==> src/rtl/hermes_pkt_sink_if.sv <==
// Hermes local-port bundle: DMNI flit input with credit, plus the payload output stream.
interface hermes_pkt_sink_if #(
    parameter int unsigned FLIT_W = 32
);
    logic              noc_rx_i;
    logic              noc_eop_i;
    logic [FLIT_W-1:0] noc_data_i;
    logic              noc_credit_o;
    logic              out_valid_o;
    logic              out_ready_i;
    logic [FLIT_W-1:0] out_data_o;
    logic              out_eop_o;

    // Producer of flits and consumer of the payload stream
    modport master (
        output noc_rx_i, noc_eop_i, noc_data_i, out_ready_i,
        input  noc_credit_o, out_valid_o, out_data_o, out_eop_o
    );

    // The packet sink itself
    modport slave (
        input  noc_rx_i, noc_eop_i, noc_data_i, out_ready_i,
        output noc_credit_o, out_valid_o, out_data_o, out_eop_o
    );
endinterface

==> src/rtl/hermes_pkt_sink.sv <==
// Credit-based Hermes packet receiver: checks framing/destination, buffers payload, streams it out.
module hermes_pkt_sink #(
    parameter int unsigned HERMES_FLIT_SIZE = 32,
    parameter int unsigned BUFFER_SIZE      = 16,
    parameter logic [15:0] ADDRESS          = 16'h0000
) (
    input  logic                clk_i,
    input  logic                rst_ni,
    hermes_pkt_sink_if.slave    bus,
    output logic [31:0]         pkt_size_o,
    output logic                pkt_done_o,
    output logic                err_addr_o,
    output logic                err_len_o,
    output logic [31:0]         pkt_count_o
);
    localparam int unsigned W       = HERMES_FLIT_SIZE;
    localparam int unsigned ENTRY_W = W + 1;
    localparam int unsigned PTR_W   = $clog2(BUFFER_SIZE);
    localparam int unsigned CNT_W   = PTR_W + 1;

    typedef enum logic [1:0] {S_HEADER, S_SIZE, S_PAYLOAD, S_DROP} state_t;

    state_t               state_q, state_d;
    logic [31:0]          remaining_q;
    logic [ENTRY_W-1:0]   mem [BUFFER_SIZE];
    logic [PTR_W-1:0]     wr_ptr_q, rd_ptr_q, rd_ptr_d;
    logic [CNT_W-1:0]     count_q, count_d;
    logic [ENTRY_W-1:0]   head_q, head_d, push_word;
    logic                 credit_q, valid_q;
    logic                 xfer, pop, eop, hdr_match, rem_one, size_zero;
    logic                 push, tag_eop, done, err_addr, err_len, size_ld;

    assign xfer      = bus.noc_rx_i && credit_q;
    assign pop       = valid_q && bus.out_ready_i;
    assign eop       = bus.noc_eop_i;
    assign hdr_match = (bus.noc_data_i[15:0] == ADDRESS);
    assign rem_one   = (remaining_q == 32'd1);
    assign size_zero = (bus.noc_data_i == '0);
    assign push_word = {tag_eop, bus.noc_data_i};

    assign bus.noc_credit_o = credit_q;
    assign bus.out_valid_o  = valid_q;
    assign bus.out_data_o   = head_q[W-1:0];
    assign bus.out_eop_o    = head_q[W];

    // Parser state register
    always_ff @(posedge clk_i or negedge rst_ni) begin
        if (!rst_ni) state_q <= S_HEADER;
        else         state_q <= state_d;
    end

    // Parser next state, advanced only on an accepted flit
    always_comb begin
        state_d = state_q;
        if (xfer) begin
            case (state_q)
                S_HEADER:  state_d = eop ? S_HEADER : (hdr_match ? S_SIZE : S_DROP);
                S_SIZE: begin
                    if (eop)            state_d = S_HEADER;
                    else if (size_zero) state_d = S_DROP;
                    else                state_d = S_PAYLOAD;
                end
                S_PAYLOAD: begin
                    if (eop)          state_d = S_HEADER;
                    else if (rem_one) state_d = S_DROP;
                    else              state_d = S_PAYLOAD;
                end
                S_DROP:    state_d = eop ? S_HEADER : S_DROP;
                default:   state_d = S_HEADER;
            endcase
        end
    end

    // Parser actions: FIFO push, eop tagging and status events
    always_comb begin
        push     = 1'b0;
        tag_eop  = 1'b0;
        done     = 1'b0;
        err_addr = 1'b0;
        err_len  = 1'b0;
        size_ld  = 1'b0;
        if (xfer) begin
            case (state_q)
                S_HEADER: begin
                    if (eop)             err_len  = 1'b1;
                    else if (!hdr_match) err_addr = 1'b1;
                end
                S_SIZE: begin
                    size_ld = 1'b1;
                    if (size_zero) begin
                        if (eop) done    = 1'b1;
                        else     err_len = 1'b1;
                    end else if (eop) begin
                        err_len = 1'b1;
                    end
                end
                S_PAYLOAD: begin
                    push = 1'b1;
                    if (rem_one) begin
                        tag_eop = 1'b1;
                        if (eop) done    = 1'b1;
                        else     err_len = 1'b1;
                    end else if (eop) begin
                        tag_eop = 1'b1;
                        err_len = 1'b1;
                    end
                end
                default: ;
            endcase
        end
    end

    // FIFO bookkeeping; the head word is pre-computed so the output stage is a register
    always_comb begin
        count_d  = count_q + CNT_W'(push) - CNT_W'(pop);
        rd_ptr_d = pop ? rd_ptr_q + PTR_W'(1) : rd_ptr_q;
        head_d   = (push && (rd_ptr_d == wr_ptr_q)) ? push_word : mem[rd_ptr_d];
    end

    // Payload storage (no reset needed, guarded by the occupancy count)
    always_ff @(posedge clk_i) begin
        if (push) mem[wr_ptr_q] <= push_word;
    end

    // FIFO pointers, occupancy, output stage and credit
    always_ff @(posedge clk_i or negedge rst_ni) begin
        if (!rst_ni) begin
            wr_ptr_q <= '0;
            rd_ptr_q <= '0;
            count_q  <= '0;
            head_q   <= '0;
            valid_q  <= 1'b0;
            credit_q <= 1'b0;
        end else begin
            if (push) wr_ptr_q <= wr_ptr_q + PTR_W'(1);
            rd_ptr_q <= rd_ptr_d;
            count_q  <= count_d;
            valid_q  <= (count_d != '0);
            if (count_d != '0) head_q <= head_d;
            // Dropped flits never enter the FIFO, so credit stays up while discarding
            credit_q <= (state_d == S_DROP) || (count_d != CNT_W'(BUFFER_SIZE));
        end
    end

    // Remaining payload counter
    always_ff @(posedge clk_i or negedge rst_ni) begin
        if (!rst_ni)      remaining_q <= '0;
        else if (size_ld) remaining_q <= 32'(bus.noc_data_i);
        else if (push)    remaining_q <= remaining_q - 32'd1;
    end

    // Status pulses, size capture and packet counter
    always_ff @(posedge clk_i or negedge rst_ni) begin
        if (!rst_ni) begin
            pkt_done_o  <= 1'b0;
            err_addr_o  <= 1'b0;
            err_len_o   <= 1'b0;
            pkt_size_o  <= '0;
            pkt_count_o <= '0;
        end else begin
            pkt_done_o <= done;
            err_addr_o <= err_addr;
            err_len_o  <= err_len;
            if (size_ld) pkt_size_o  <= 32'(bus.noc_data_i);
            if (done)    pkt_count_o <= pkt_count_o + 32'd1;
        end
    end
endmodule

==> src/flat_wrapper.sv <==
// flat-port wrapper written by rule: the top's interface ports become plain ports
module hermes_pkt_sink_flat 
#(
    parameter int unsigned HERMES_FLIT_SIZE = 32,
    parameter int unsigned BUFFER_SIZE      = 16,
    parameter logic [15:0] ADDRESS          = 16'h0000
)
  (clk_i, rst_ni, pkt_size_o, pkt_done_o, err_addr_o, err_len_o, pkt_count_o, bus_noc_rx_i, bus_noc_eop_i, bus_noc_data_i, bus_out_ready_i, bus_noc_credit_o, bus_out_valid_o, bus_out_data_o, bus_out_eop_o);
  hermes_pkt_sink_if #(.FLIT_W(32)) bus_i ();
  input  logic clk_i;
  input  logic rst_ni;
  output logic [31:0] pkt_size_o;
  output logic pkt_done_o;
  output logic err_addr_o;
  output logic err_len_o;
  output logic [31:0] pkt_count_o;
  input wire logic [$bits(bus_i.noc_rx_i)-1:0] bus_noc_rx_i;
  input wire logic [$bits(bus_i.noc_eop_i)-1:0] bus_noc_eop_i;
  input wire logic [$bits(bus_i.noc_data_i)-1:0] bus_noc_data_i;
  input wire logic [$bits(bus_i.out_ready_i)-1:0] bus_out_ready_i;
  output wire logic [$bits(bus_i.noc_credit_o)-1:0] bus_noc_credit_o;
  output wire logic [$bits(bus_i.out_valid_o)-1:0] bus_out_valid_o;
  output wire logic [$bits(bus_i.out_data_o)-1:0] bus_out_data_o;
  output wire logic [$bits(bus_i.out_eop_o)-1:0] bus_out_eop_o;
  assign bus_i.noc_rx_i = bus_noc_rx_i;
  assign bus_i.noc_eop_i = bus_noc_eop_i;
  assign bus_i.noc_data_i = bus_noc_data_i;
  assign bus_i.out_ready_i = bus_out_ready_i;
  assign bus_noc_credit_o = bus_i.noc_credit_o;
  assign bus_out_valid_o = bus_i.out_valid_o;
  assign bus_out_data_o = bus_i.out_data_o;
  assign bus_out_eop_o = bus_i.out_eop_o;
  hermes_pkt_sink #(.HERMES_FLIT_SIZE(HERMES_FLIT_SIZE), .BUFFER_SIZE(BUFFER_SIZE), .ADDRESS(ADDRESS)) u_core (.clk_i(clk_i), .rst_ni(rst_ni), .bus(bus_i), .pkt_size_o(pkt_size_o), .pkt_done_o(pkt_done_o), .err_addr_o(err_addr_o), .err_len_o(err_len_o), .pkt_count_o(pkt_count_o));
endmodule
==> config.mk <==
export PLATFORM = ihp-sg13g2
export DESIGN_NAME = hermes_pkt_sink_flat
export DESIGN_NICKNAME = d
export VERILOG_FILES = /design/src/rtl/hermes_pkt_sink_if.sv /design/src/rtl/hermes_pkt_sink.sv /design/src/flat_wrapper.sv
export SDC_FILE = /design/constraint.sdc
export NUM_CORES = 1
export LEC_CHECK = 0
export BUFFER_PORTS_ARGS = -buffer_cell sg13g2_buf_2
export CELL_PAD_IN_SITES_DETAIL_PLACEMENT = 0
export CELL_PAD_IN_SITES_GLOBAL_PLACEMENT = 1
export CORE_MARGIN = 20
export CORE_UTILIZATION = 35
export CTS_CLUSTER_DIAMETER = 80
export DETAILED_ROUTE_END_ITERATION = 10
export PLACE_DENSITY_LB_ADDON = 0.12
export SLEW_MARGIN = 0
export SYNTH_ARGS = -nofsm -noshare
export SYNTH_HDL_FRONTEND = slang
export SYNTH_SLANG_ARGS = --single-unit
==> constraint.sdc <==
create_clock -name clk_i -period 2.07 [get_ports clk_i]
set_clock_uncertainty 0.2 [all_clocks]
set_input_delay 0 -clock clk_i [delete_from_list [all_inputs] [get_ports clk_i]]
set_output_delay 0 -clock clk_i [all_outputs]
set_load 0.01 [all_outputs]
Word-level counts from Yosys, hierarchy flattened
Memory sizes are Yosys's and may differ from the RTL's. A register that Yosys moved wholly into a read port is not among the register bits. Cells that the tools add are included.

Memories kept: 1. Logic and storage cells: 69. Input port bits: 37. RAM bits: 528. Register bits: 116. Output and inout port bits: 102.

Reduce and logical (&&, ||, !) cells: 9. Equal/unequal tests: 6. Multiplexer cells: 35. Add/subtract/negate cells: 6.

Memories: u_core.mem (depth 16, width 33, read ports 1, clocked after memory_dff 1, write ports 1, line hermes_pkt_sink.sv:25) `logic [ENTRY_W-1:0] mem [BUFFER_SIZE];`.

Operators with widths (count): 32-bit 2-to-1 mux (2); 32-bit by 1-bit adder with 32-bit output (second input constant) (1); 32-bit by 1-bit equality test with 1-bit output (second input constant) (1); 32-bit logical NOT (1); 32-bit by 1-bit subtractor with 32-bit output (second input constant) (1); 1-bit 2-to-1 mux (23); 16-bit logical NOT (1); 2-bit 2-to-1 mux (6); 4-bit by 1-bit adder with 4-bit output (second input constant) (2); 2-bit one-hot mux with 4 select lines (1); 2-bit equality test (second input constant) (3); 5-bit by 1-bit adder with 5-bit output (1); 5-bit != test (second input constant) (1); 5-bit nonzero test (1); 5-bit by 1-bit subtractor with 5-bit output (1); 4-bit 2-to-1 mux (1); 1-bit one-hot mux with 3 select lines (1); 2-bit by 1-bit equality test with 1-bit output (second input constant) (1); 1-bit logical AND (2); 2-bit logical NOT (1); 1-bit one-hot mux with 2 select lines (1); 2-bit nonzero test (1); 1-bit logical NOT (1); 1-bit logical OR (1).

Logic depth before layout (Yosys ltp)
Gate-level depths: netlist of the first run.

Depth after elaboration: 7. Depth in mapped cells: 14. Depth with buffers taken out: 8.

Least setup slack after synthesis of the first run
OpenSTA, ideal clock, no wires.

Kind: reg-to-reg. From: register u_core.pkt_count_o[15]. To: register u_core.pkt_count_o[31]. Slack: 0.232 ns. Path buffers: 4. Clock period less this slack: 1.838 ns. Data required time: 1.747 ns. Stages on the path, launching flop included: 12. Data arrival time: 1.515 ns. Library setup time: 0.123 ns. Cells stage by stage: dfrbpq_1 > and4_1 > buf_1 > and3_2 > and4_1 > buf_1 > and4_1 > buf_2 > and3_2 > buf_8 > nand4_1 > xnor2_1.

Longest elaborated chain between the ends: 1.

Ends and longest elaborated chain: start: declaration (line hermes_pkt_sink.sv:14) `output logic [31:0] pkt_count_o`; start signal: assignment (line hermes_pkt_sink.sv:165) `if (done) pkt_count_o <= pkt_count_o + 32'd1;`; 32-bit by 1-bit adder with 32-bit output (line hermes_pkt_sink.sv:165).

No other way between the ends. A chain may end at the register's enable or synchronous reset.

Worst setup path in the final report of the first run
From: input bus_noc_data_i[5]. To: register u_core.pkt_count_o[0].

Longest elaborated chain between the ends: 4.

Ends and longest elaborated chain: start: declaration (line flat_wrapper.sv:19) `input wire logic [$bits(bus_i.noc_data_i)-1:0] bus_noc_data_i;`; 32-bit logical NOT (line hermes_pkt_sink.sv:38) `assign size_zero = (bus.noc_data_i == '0);`; 1-bit 2-to-1 mux (line hermes_pkt_sink.sv:90) `if (size_zero) begin`; 1-bit one-hot mux with 2 select lines (line hermes_pkt_sink.sv:83) `case (state_q)`; 1-bit 2-to-1 mux (line hermes_pkt_sink.sv:82) `if (xfer) begin`; via u_core.done (line hermes_pkt_sink.sv:31) `logic push, tag_eop, done, err_addr, err_len, size_ld;`.

The timed path passes the listed nets, and every way through them passes these cells.

==> results.yml, run 1 <==
sta:
  whs_ps: 25.9
  tightestPinTransition_ps: 431
  min_period_ps: 2060
  clock.fmax_mhz: 486
  hold_viol: 0
  slew_headroom: 0.828
  setup_ws_ps: 12.9
  setup_violations: 0
  tns_ps: 0
  finalCritPeriodShare: 0.994
  slew_viol_final: 0
  drv_fanout: 1
  rsz0062_at_grt: "false"
synthesis:
  ys_top_cells_by_area: "dfrbpq_1 (56%), mux2_1 (13%), mux4_1 (5.9%)"
  synth_cells: 2856
  ys_seq_area_frac: 0.560
  synth-seq-cells: 677
  ys_types: 42
  syn_area_per_cell_um2: 20.7
  syn-cell-area_um2: 59200
  yosys.area.top_type: "dfrbpq_1"
  yosys_warnings: 1
  synthFlopType: "dfrbpq_1"
  synth_top_area_frac: 0.560
routing:
  firstDrtPassIters: 4
  metal2_length_um: 73400
  drtAntennaViolNets: 0
  vias: 23500
  routed.top_layer: "Metal5"
  wirelength_um: 144000
  route.metal3.wl_um: 67000
  drc_errors: 0
  dr_wl_metal4_um: 3180
  drt-wirelength-per-cell_um: 37.2
  vias_per_cell: 6.10
  drtIter0Drc: 1050
power_and_ir_drop:
  power_leakage_uw: 6.44
  p_per_area_nw_per_um2: 752
  peakVddDrop_uv: 14700
critical_path:
  startpoint_type: "input pin"
  critPathMostFrequentCell: "dlygate4sd3_1"
  r2r_slack_ps: 100
  crit_path_end: "u_core.pkt_count_o[0]"
  worstPathArrival_ps: 2090
  reg2regPathDepth: 10
  path_class: "input pin to flop"
  crit_path_max_fanout: 3
  timing.rr.end: "u_core.head_q[31]"
  worstReg2RegStart: "u_core.rd_ptr_q[2]"
  crit_chain: "dlygate4sd3_1 -> buf_2 -> nor4_1 -> dlygate4sd3_1 -> nand4_1 -> buf_4 -> nor2_1 -> nand2_1 -> and2_1 -> nor2_1 -> dlygate4sd3_1 -> xnor2_1"
  endpoint_kind: "flop"
  cp-startpoint: "bus_noc_data_i[5]"
  max_stage_delay_ps: 410
  cp.required_ps: 2100
  critPathSlowestCell: "dlygate4sd3_1"
die:
  die_y_um: 451
  n_tap_cell: 0
  core_um2: 168000
  initial_core_util: 0.353
  rows: 108
  io_pins: 139
  chipWidth_um: 451
  dieArea_um2: 204000
hold_path:
  hp-start: "bus_noc_data_i[25]"
  min_path_type: "input pin to flop"
finish:
  n_fill_cell: 9829
  num_antenna_cells: 0
  drive_gt1_frac: 0.130
  nNetsFinal: 3876
  area_delta_synth_final_pct: 21.9
placed_design:
  place.gp.congestion: 0.476
  hpwlAfterDp_um: 110000
  portBuffers: 138
  dpl_worst_slack_ps: -282
global_routing:
  grt_pass1_vias: 25300
  grt_overflow: 0
  grt.total_usage: 0.0903
  antenna_found_initial: 3
  grt_max_degree: 17
  grt_pass1_wl_um: 207000
clock_network:
  clock_latency_ps: 360
  cts_tree: "built"
  h-tree-depth: 4
  cts-root-buf: "buf_16"
  cts.clk_slew.worst_paths_ps: 20
  cts_sinks: 677
  cts_buffers: 107
  clock_path_buffers: 3
outcome:
  violations: "fanout limit"
  status: "complete, but fails checks"
run:
  drv_cap: 0
worst max-delay path, delay by kind of cell:
kind	cells	cell delay [ps]
xor+xnor	1	90
simple gates	6	610
buf+inv	5	1390
worst min path at each step:
stage / slack, ps / end / cells past startpoint
2_1_floorplan: -100 / u_core.bus.noc_credit_o / 0
3_3_place_gp: 20 / u_core.pkt_size_o[6] / 2
3_5_place_dp: 20 / u_core.pkt_size_o[6] / 2
4_1_cts: 4 / u_core.mem[9][28] / 3
5_1_grt: 10 / u_core.pkt_size_o[25] / 3
6_report: 30 / u_core.pkt_size_o[25] / 3
repair_timing:
item                                    CTS  global route
endpoints found under the setup margin   77           232
setup buffers                             4             6
hold buffers                             40             0
resized for setup                        15            42
pin swaps                                 2             6
endpoints found under the hold margin   444             0
cell type report:
class	count	area, um2	area share
Clock inverter	8	59.9	0.000829
Tie cell	528	3830	0.0530
Sequential cell	677	33200	0.459
Multi-Input combinational cell	1785	22700	0.315
Clock buffer	121	5340	0.0739
Inverter	95	557	0.00771
Timing Repair Buffer	645	6540	0.0905
per-stage QoR:
stage | cell area, um2 | util | cells | power [uW]
6_report | 72200 | 0.431 | 3859 | 54300
5_1_grt | 72200 | 0.431 | 3859 | 56700
4_1_cts | 72100 | 0.430 | 3854 | 54500
3_5_place_dp | 65900 | 0.393 | 3681 | 41900
3_3_place_gp | 65900 | 0.393 | 3679 | 41700
2_1_floorplan | 63100 | - | 3383 | 36700
registers in the layout, indices dropped and copies added, names as in the netlist:
name and flops:
u_core.bus.noc_credit_o 1, u_core.bus.out_valid_o 1, u_core.count_q 5, u_core.err_addr_o 1, u_core.err_len_o 1, u_core.head_q 33
u_core.mem 528, u_core.pkt_count_o 32, u_core.pkt_done_o 1, u_core.pkt_size_o 32, u_core.rd_ptr_q 4, u_core.remaining_q 32
u_core.state_q 2, u_core.wr_ptr_q 4
logic make-up after synthesis:
| family | share of synthesized area |
|---|---|
| AOI/OAI and AO/OA | 0.0609 |
| xor gates and xnor gates | 0.0132 |
| buffers and inverters | 0.0572 |
| DFF | 0.560 |
| muxes | 0.184 |
| other | 0.000122 |
| and+or+nand+nor | 0.125 |
per-layer routing:
metal / vias to the layer above / global-route usage
Metal5: - / 0
Metal4: 6 / 0.00227
Metal3: 387 / 0.155
Metal2: 11100 / 0.209
Metal1: 12000 / -
layout by cell type, fill, tap and decap left out, types with 41 or more instances in the layout:
cell / netlist / final
a21oi_1: 45 / 44
or2_1: 41 / 41
xnor2_1: 49 / 49
nand3_1: 126 / 126
nor2_1: 92 / 91
nand2_1: 379 / 375
nand4_1: 49 / 49
mux4_1: 91 / 91
buf_8: 15 / 45
a22oi_1: 42 / 42
inv_1: 87 / 90
buf_16: 0 / 116
mux2_1: 410 / 410
tiehi: 1 / 528
buf_4: 31 / 50
buf_1: 138 / 276
buf_2: 114 / 239
dfrbpq_1: 677 / 675
o21ai_1: 247 / 247
cell usage after synthesis (4+ instances only):
| library cell | instances |
|---|---|
| dfrbpq_1 | 677 |
| mux2_1 | 410 |
| nand2_1 | 379 |
| o21ai_1 | 247 |
| buf_1 | 138 |
| nand3_1 | 126 |
| buf_2 | 114 |
| nor2_1 | 92 |
| mux4_1 | 91 |
| inv_1 | 87 |
| nand4_1 | 49 |
| xnor2_1 | 49 |
| a21oi_1 | 45 |
| a22oi_1 | 42 |
| and2_1 | 42 |
| or2_1 | 41 |
| a221oi_1 | 31 |
| buf_4 | 31 |
| nor3_1 | 31 |
| nand2b_1 | 19 |
| buf_8 | 15 |
| nand3b_1 | 13 |
| nor2b_1 | 13 |
| nor4_1 | 11 |
| or4_1 | 10 |
| and4_1 | 8 |
| nor4_2 | 7 |
| inv_2 | 5 |
| nor3_2 | 5 |
| xor2_1 | 5 |
| or3_1 | 4 |
report_power, final:
group | internal (uW) | total [uW] | switching [uW]
logic | 8180 | 15400 | 7230
clock network | 8250 | 12500 | 4200
registers | 24500 | 26500 | 1940
total | 41000 | 54300 | 13400
Note: power is estimated with default switching activity, not from simulation.
==> run 2, diff against run 1 <==
--- a/config.mk
+++ b/config.mk
@@ -13,6 +13,7 @@
 export CTS_CLUSTER_DIAMETER = 80
 export DETAILED_ROUTE_END_ITERATION = 10
 export PLACE_DENSITY_LB_ADDON = 0.12
+export SETUP_SLACK_MARGIN = 0.1
 export SLEW_MARGIN = 0
 export SYNTH_ARGS = -nofsm -noshare
 export SYNTH_HDL_FRONTEND = slang
==> run 2 against run 1 <==
  * The run still ends with fanout limit unresolved
  * Clock-buffer cell count stayed put
  * Wire length is 0.12% higher
  * Clock power hardly changed
  * Largest cell class unchanged
==> results.yml, run 2 (synthesis results as in run 1) <==
hold_path:
  hp-start: "bus_noc_data_i[25]"
  hold_path_end: "u_core.pkt_size_o[25]"
  holdPathStages: 3
  min_path_type: "input pin to flop"
power_and_ir_drop:
  peakVddDrop_uv: 14700
  switching_share: 0.246
  p_total_uw: 54600
  power_leakage_uw: 6.42
  comb_power_share: 0.286
  p_int_uw: 41200
  power_frac_seq: 0.485
  netSwitchingPower_uw: 13400
  p_per_area_nw_per_um2: 752
  clkPwrFrac: 0.228
die:
  core_um2: 168000
  die_y_um: 451
  rows: 108
  chipWidth_um: 451
  initial_core_util: 0.353
  n_tap_cell: 0
  io_pins: 139
  dieArea_um2: 204000
clock_network:
  h-tree-depth: 4
  cts_sinks: 677
  cts.clk_slew.worst_paths_ps: 20
  clock_path_buffers: 3
  cts-root-buf: "buf_16"
  cts_tree: "built"
  clock_latency_ps: 350
  cts_buffers: 107
critical_path:
  max_stage_delay_ps: 410
  timing.rr.end: "u_core.head_q[6]"
  startpoint_type: "input pin"
  crit_path_max_fanout: 6
  worstReg2RegStart: "u_core.bus.out_valid_o"
  path_class: "input pin to flop"
  critPathSlowestCell: "dlygate4sd3_1"
  crit_chain: "dlygate4sd3_1 -> buf_2 -> nor4_1 -> dlygate4sd3_1 -> nand4_1 -> buf_4 -> nor2_1 -> nand2_1 -> a21oi_2 -> buf_2 -> nand4_1 -> xnor2_1"
  worstPathArrival_ps: 2010
  cp.required_ps: 2110
  reg2regPathDepth: 9
  endpoint_kind: "flop"
  r2r_slack_ps: 160
finish:
  layout_commonest_cell: "dfrbpq_1"
  reg_top3: "u_core.mem: 528 flops, u_core.head_q: 33 flops"
  n_fill_cell: 9829
  top_register: "u_core.mem"
  fin_area_um2: 72600
  nNetsFinal: 3894
  num_antenna_cells: 0
  layout_common_cells: "dfrbpq_1 (670), tiehi (528), mux2_1 (410)"
  largest_reg_flops: 528
  area_delta_synth_final_pct: 22.5
  drive_gt1_frac: 0.137
routing:
  route.metal3.wl_um: 66900
  vias_per_cell: 6.08
  firstDrtPassIters: 4
  drtIter0Drc: 1042
  metal2_length_um: 73800
  drtAntennaViolNets: 0
  drt-wirelength-per-cell_um: 37.1
  routed.top_layer: "Metal5"
  wirelength_um: 144000
  dr_wl_metal4_um: 3010
  vias: 23600
  drc_errors: 0
sta:
  slew_headroom: 0.842
  finalCritPeriodShare: 0.955
  whs_ps: 43.2
  drv_fanout: 1
  clock.fmax_mhz: 506
  setup_violations: 0
  tightestPinTransition_ps: 397
  hold_viol: 0
  slew_viol_final: 0
  tns_ps: 0
  min_period_ps: 1980
  rsz0062_at_grt: "true"
placed_design:
  portBuffers: 138
  hpwlAfterDp_um: 110000
  place.gp.congestion: 0.476
  place_area_um2: 65900
global_routing:
  grt_pass1_vias: 25300
  grt_max_degree: 17
  grt_pass1_wl_um: 207000
  grt.total_usage: 0.0903
  antenna_found_initial: 3
  grt_overflow: 0
outcome:
  violations: "fanout limit"
  status: "complete, but fails checks"
run:
  drv_cap: 0
run 2: critical path: cells and delay by family:
family          cells  cell delay [ps]
compound gates      1              150
xor+xnor            1              120
buf+inv             5             1120
simple gates        5              630
run 2: metrics by stage:
stage / util / worst slack (ps) / instances
global route: 0.433 / 65.5 / 3877
floorplan: - / 232 / 3383
detailed placement: 0.393 / -282 / 3681
finish: 0.433 / 94.0 / 3877
global placement: 0.393 / -71.7 / 3679
CTS: 0.430 / 66.8 / 3855
run 2: worst max-delay path by stage:
| stage | end | depth (start not counted) | slack, ps | from |
|---|---|---|---|---|
| global placement | u_core.mem[2][1] | 9 | -70 | u_core.state_q[1] |
| global route | u_core.head_q[10] | 12 | 70 | u_core.rd_ptr_q[1] |
| CTS | u_core.head_q[10] | 12 | 70 | u_core.rd_ptr_q[1] |
| finish | u_core.pkt_count_o[13] | 12 | 90 | bus_noc_data_i[6] |
| floorplan | u_core.pkt_count_o[31] | 11 | 230 | u_core.pkt_count_o[15] |
| detailed placement | u_core.head_q[31] | 10 | -280 | u_core.rd_ptr_q[2] |
run 2: layout make-up:
cell class / instances / area (um2) / area share
Sequential cell: 677 / 33200 / 0.457
Multi-Input combinational cell: 1785 / 22700 / 0.313
Timing Repair Buffer: 663 / 6880 / 0.0947
Clock buffer: 121 / 5340 / 0.0735
Tie cell: 528 / 3830 / 0.0528
Inverter: 95 / 564 / 0.00777
Clock inverter: 8 / 59.9 / 0.000825
run 2: metal layers:
metal   track usage  vias up
Metal2        0.209    11100
Metal5            0        -
Metal1            -    12100
Metal3        0.155      363
Metal4      0.00227        6
run 2: timing repair:
action / 4_1_cts / 5_1_grt
endpoints found under the setup margin: 238 / 334
hold endpoints to repair: 444 / 0
setup buffers: 7 / 22
pin swaps: 2 / 17
hold buffers: 38 / 0
gates resized for setup: 38 / 75
run 2: power groups by stage:
stage / clock (uW) / combinational (uW) / sequential, uW
finish: 12500 / 15600 / 26500
global placement: 0 / 15100 / 26500
CTS: 12600 / 15500 / 26500
detailed placement: 0 / 15200 / 26600
floorplan: 0 / 10800 / 25800
global route: 13100 / 17000 / 26900
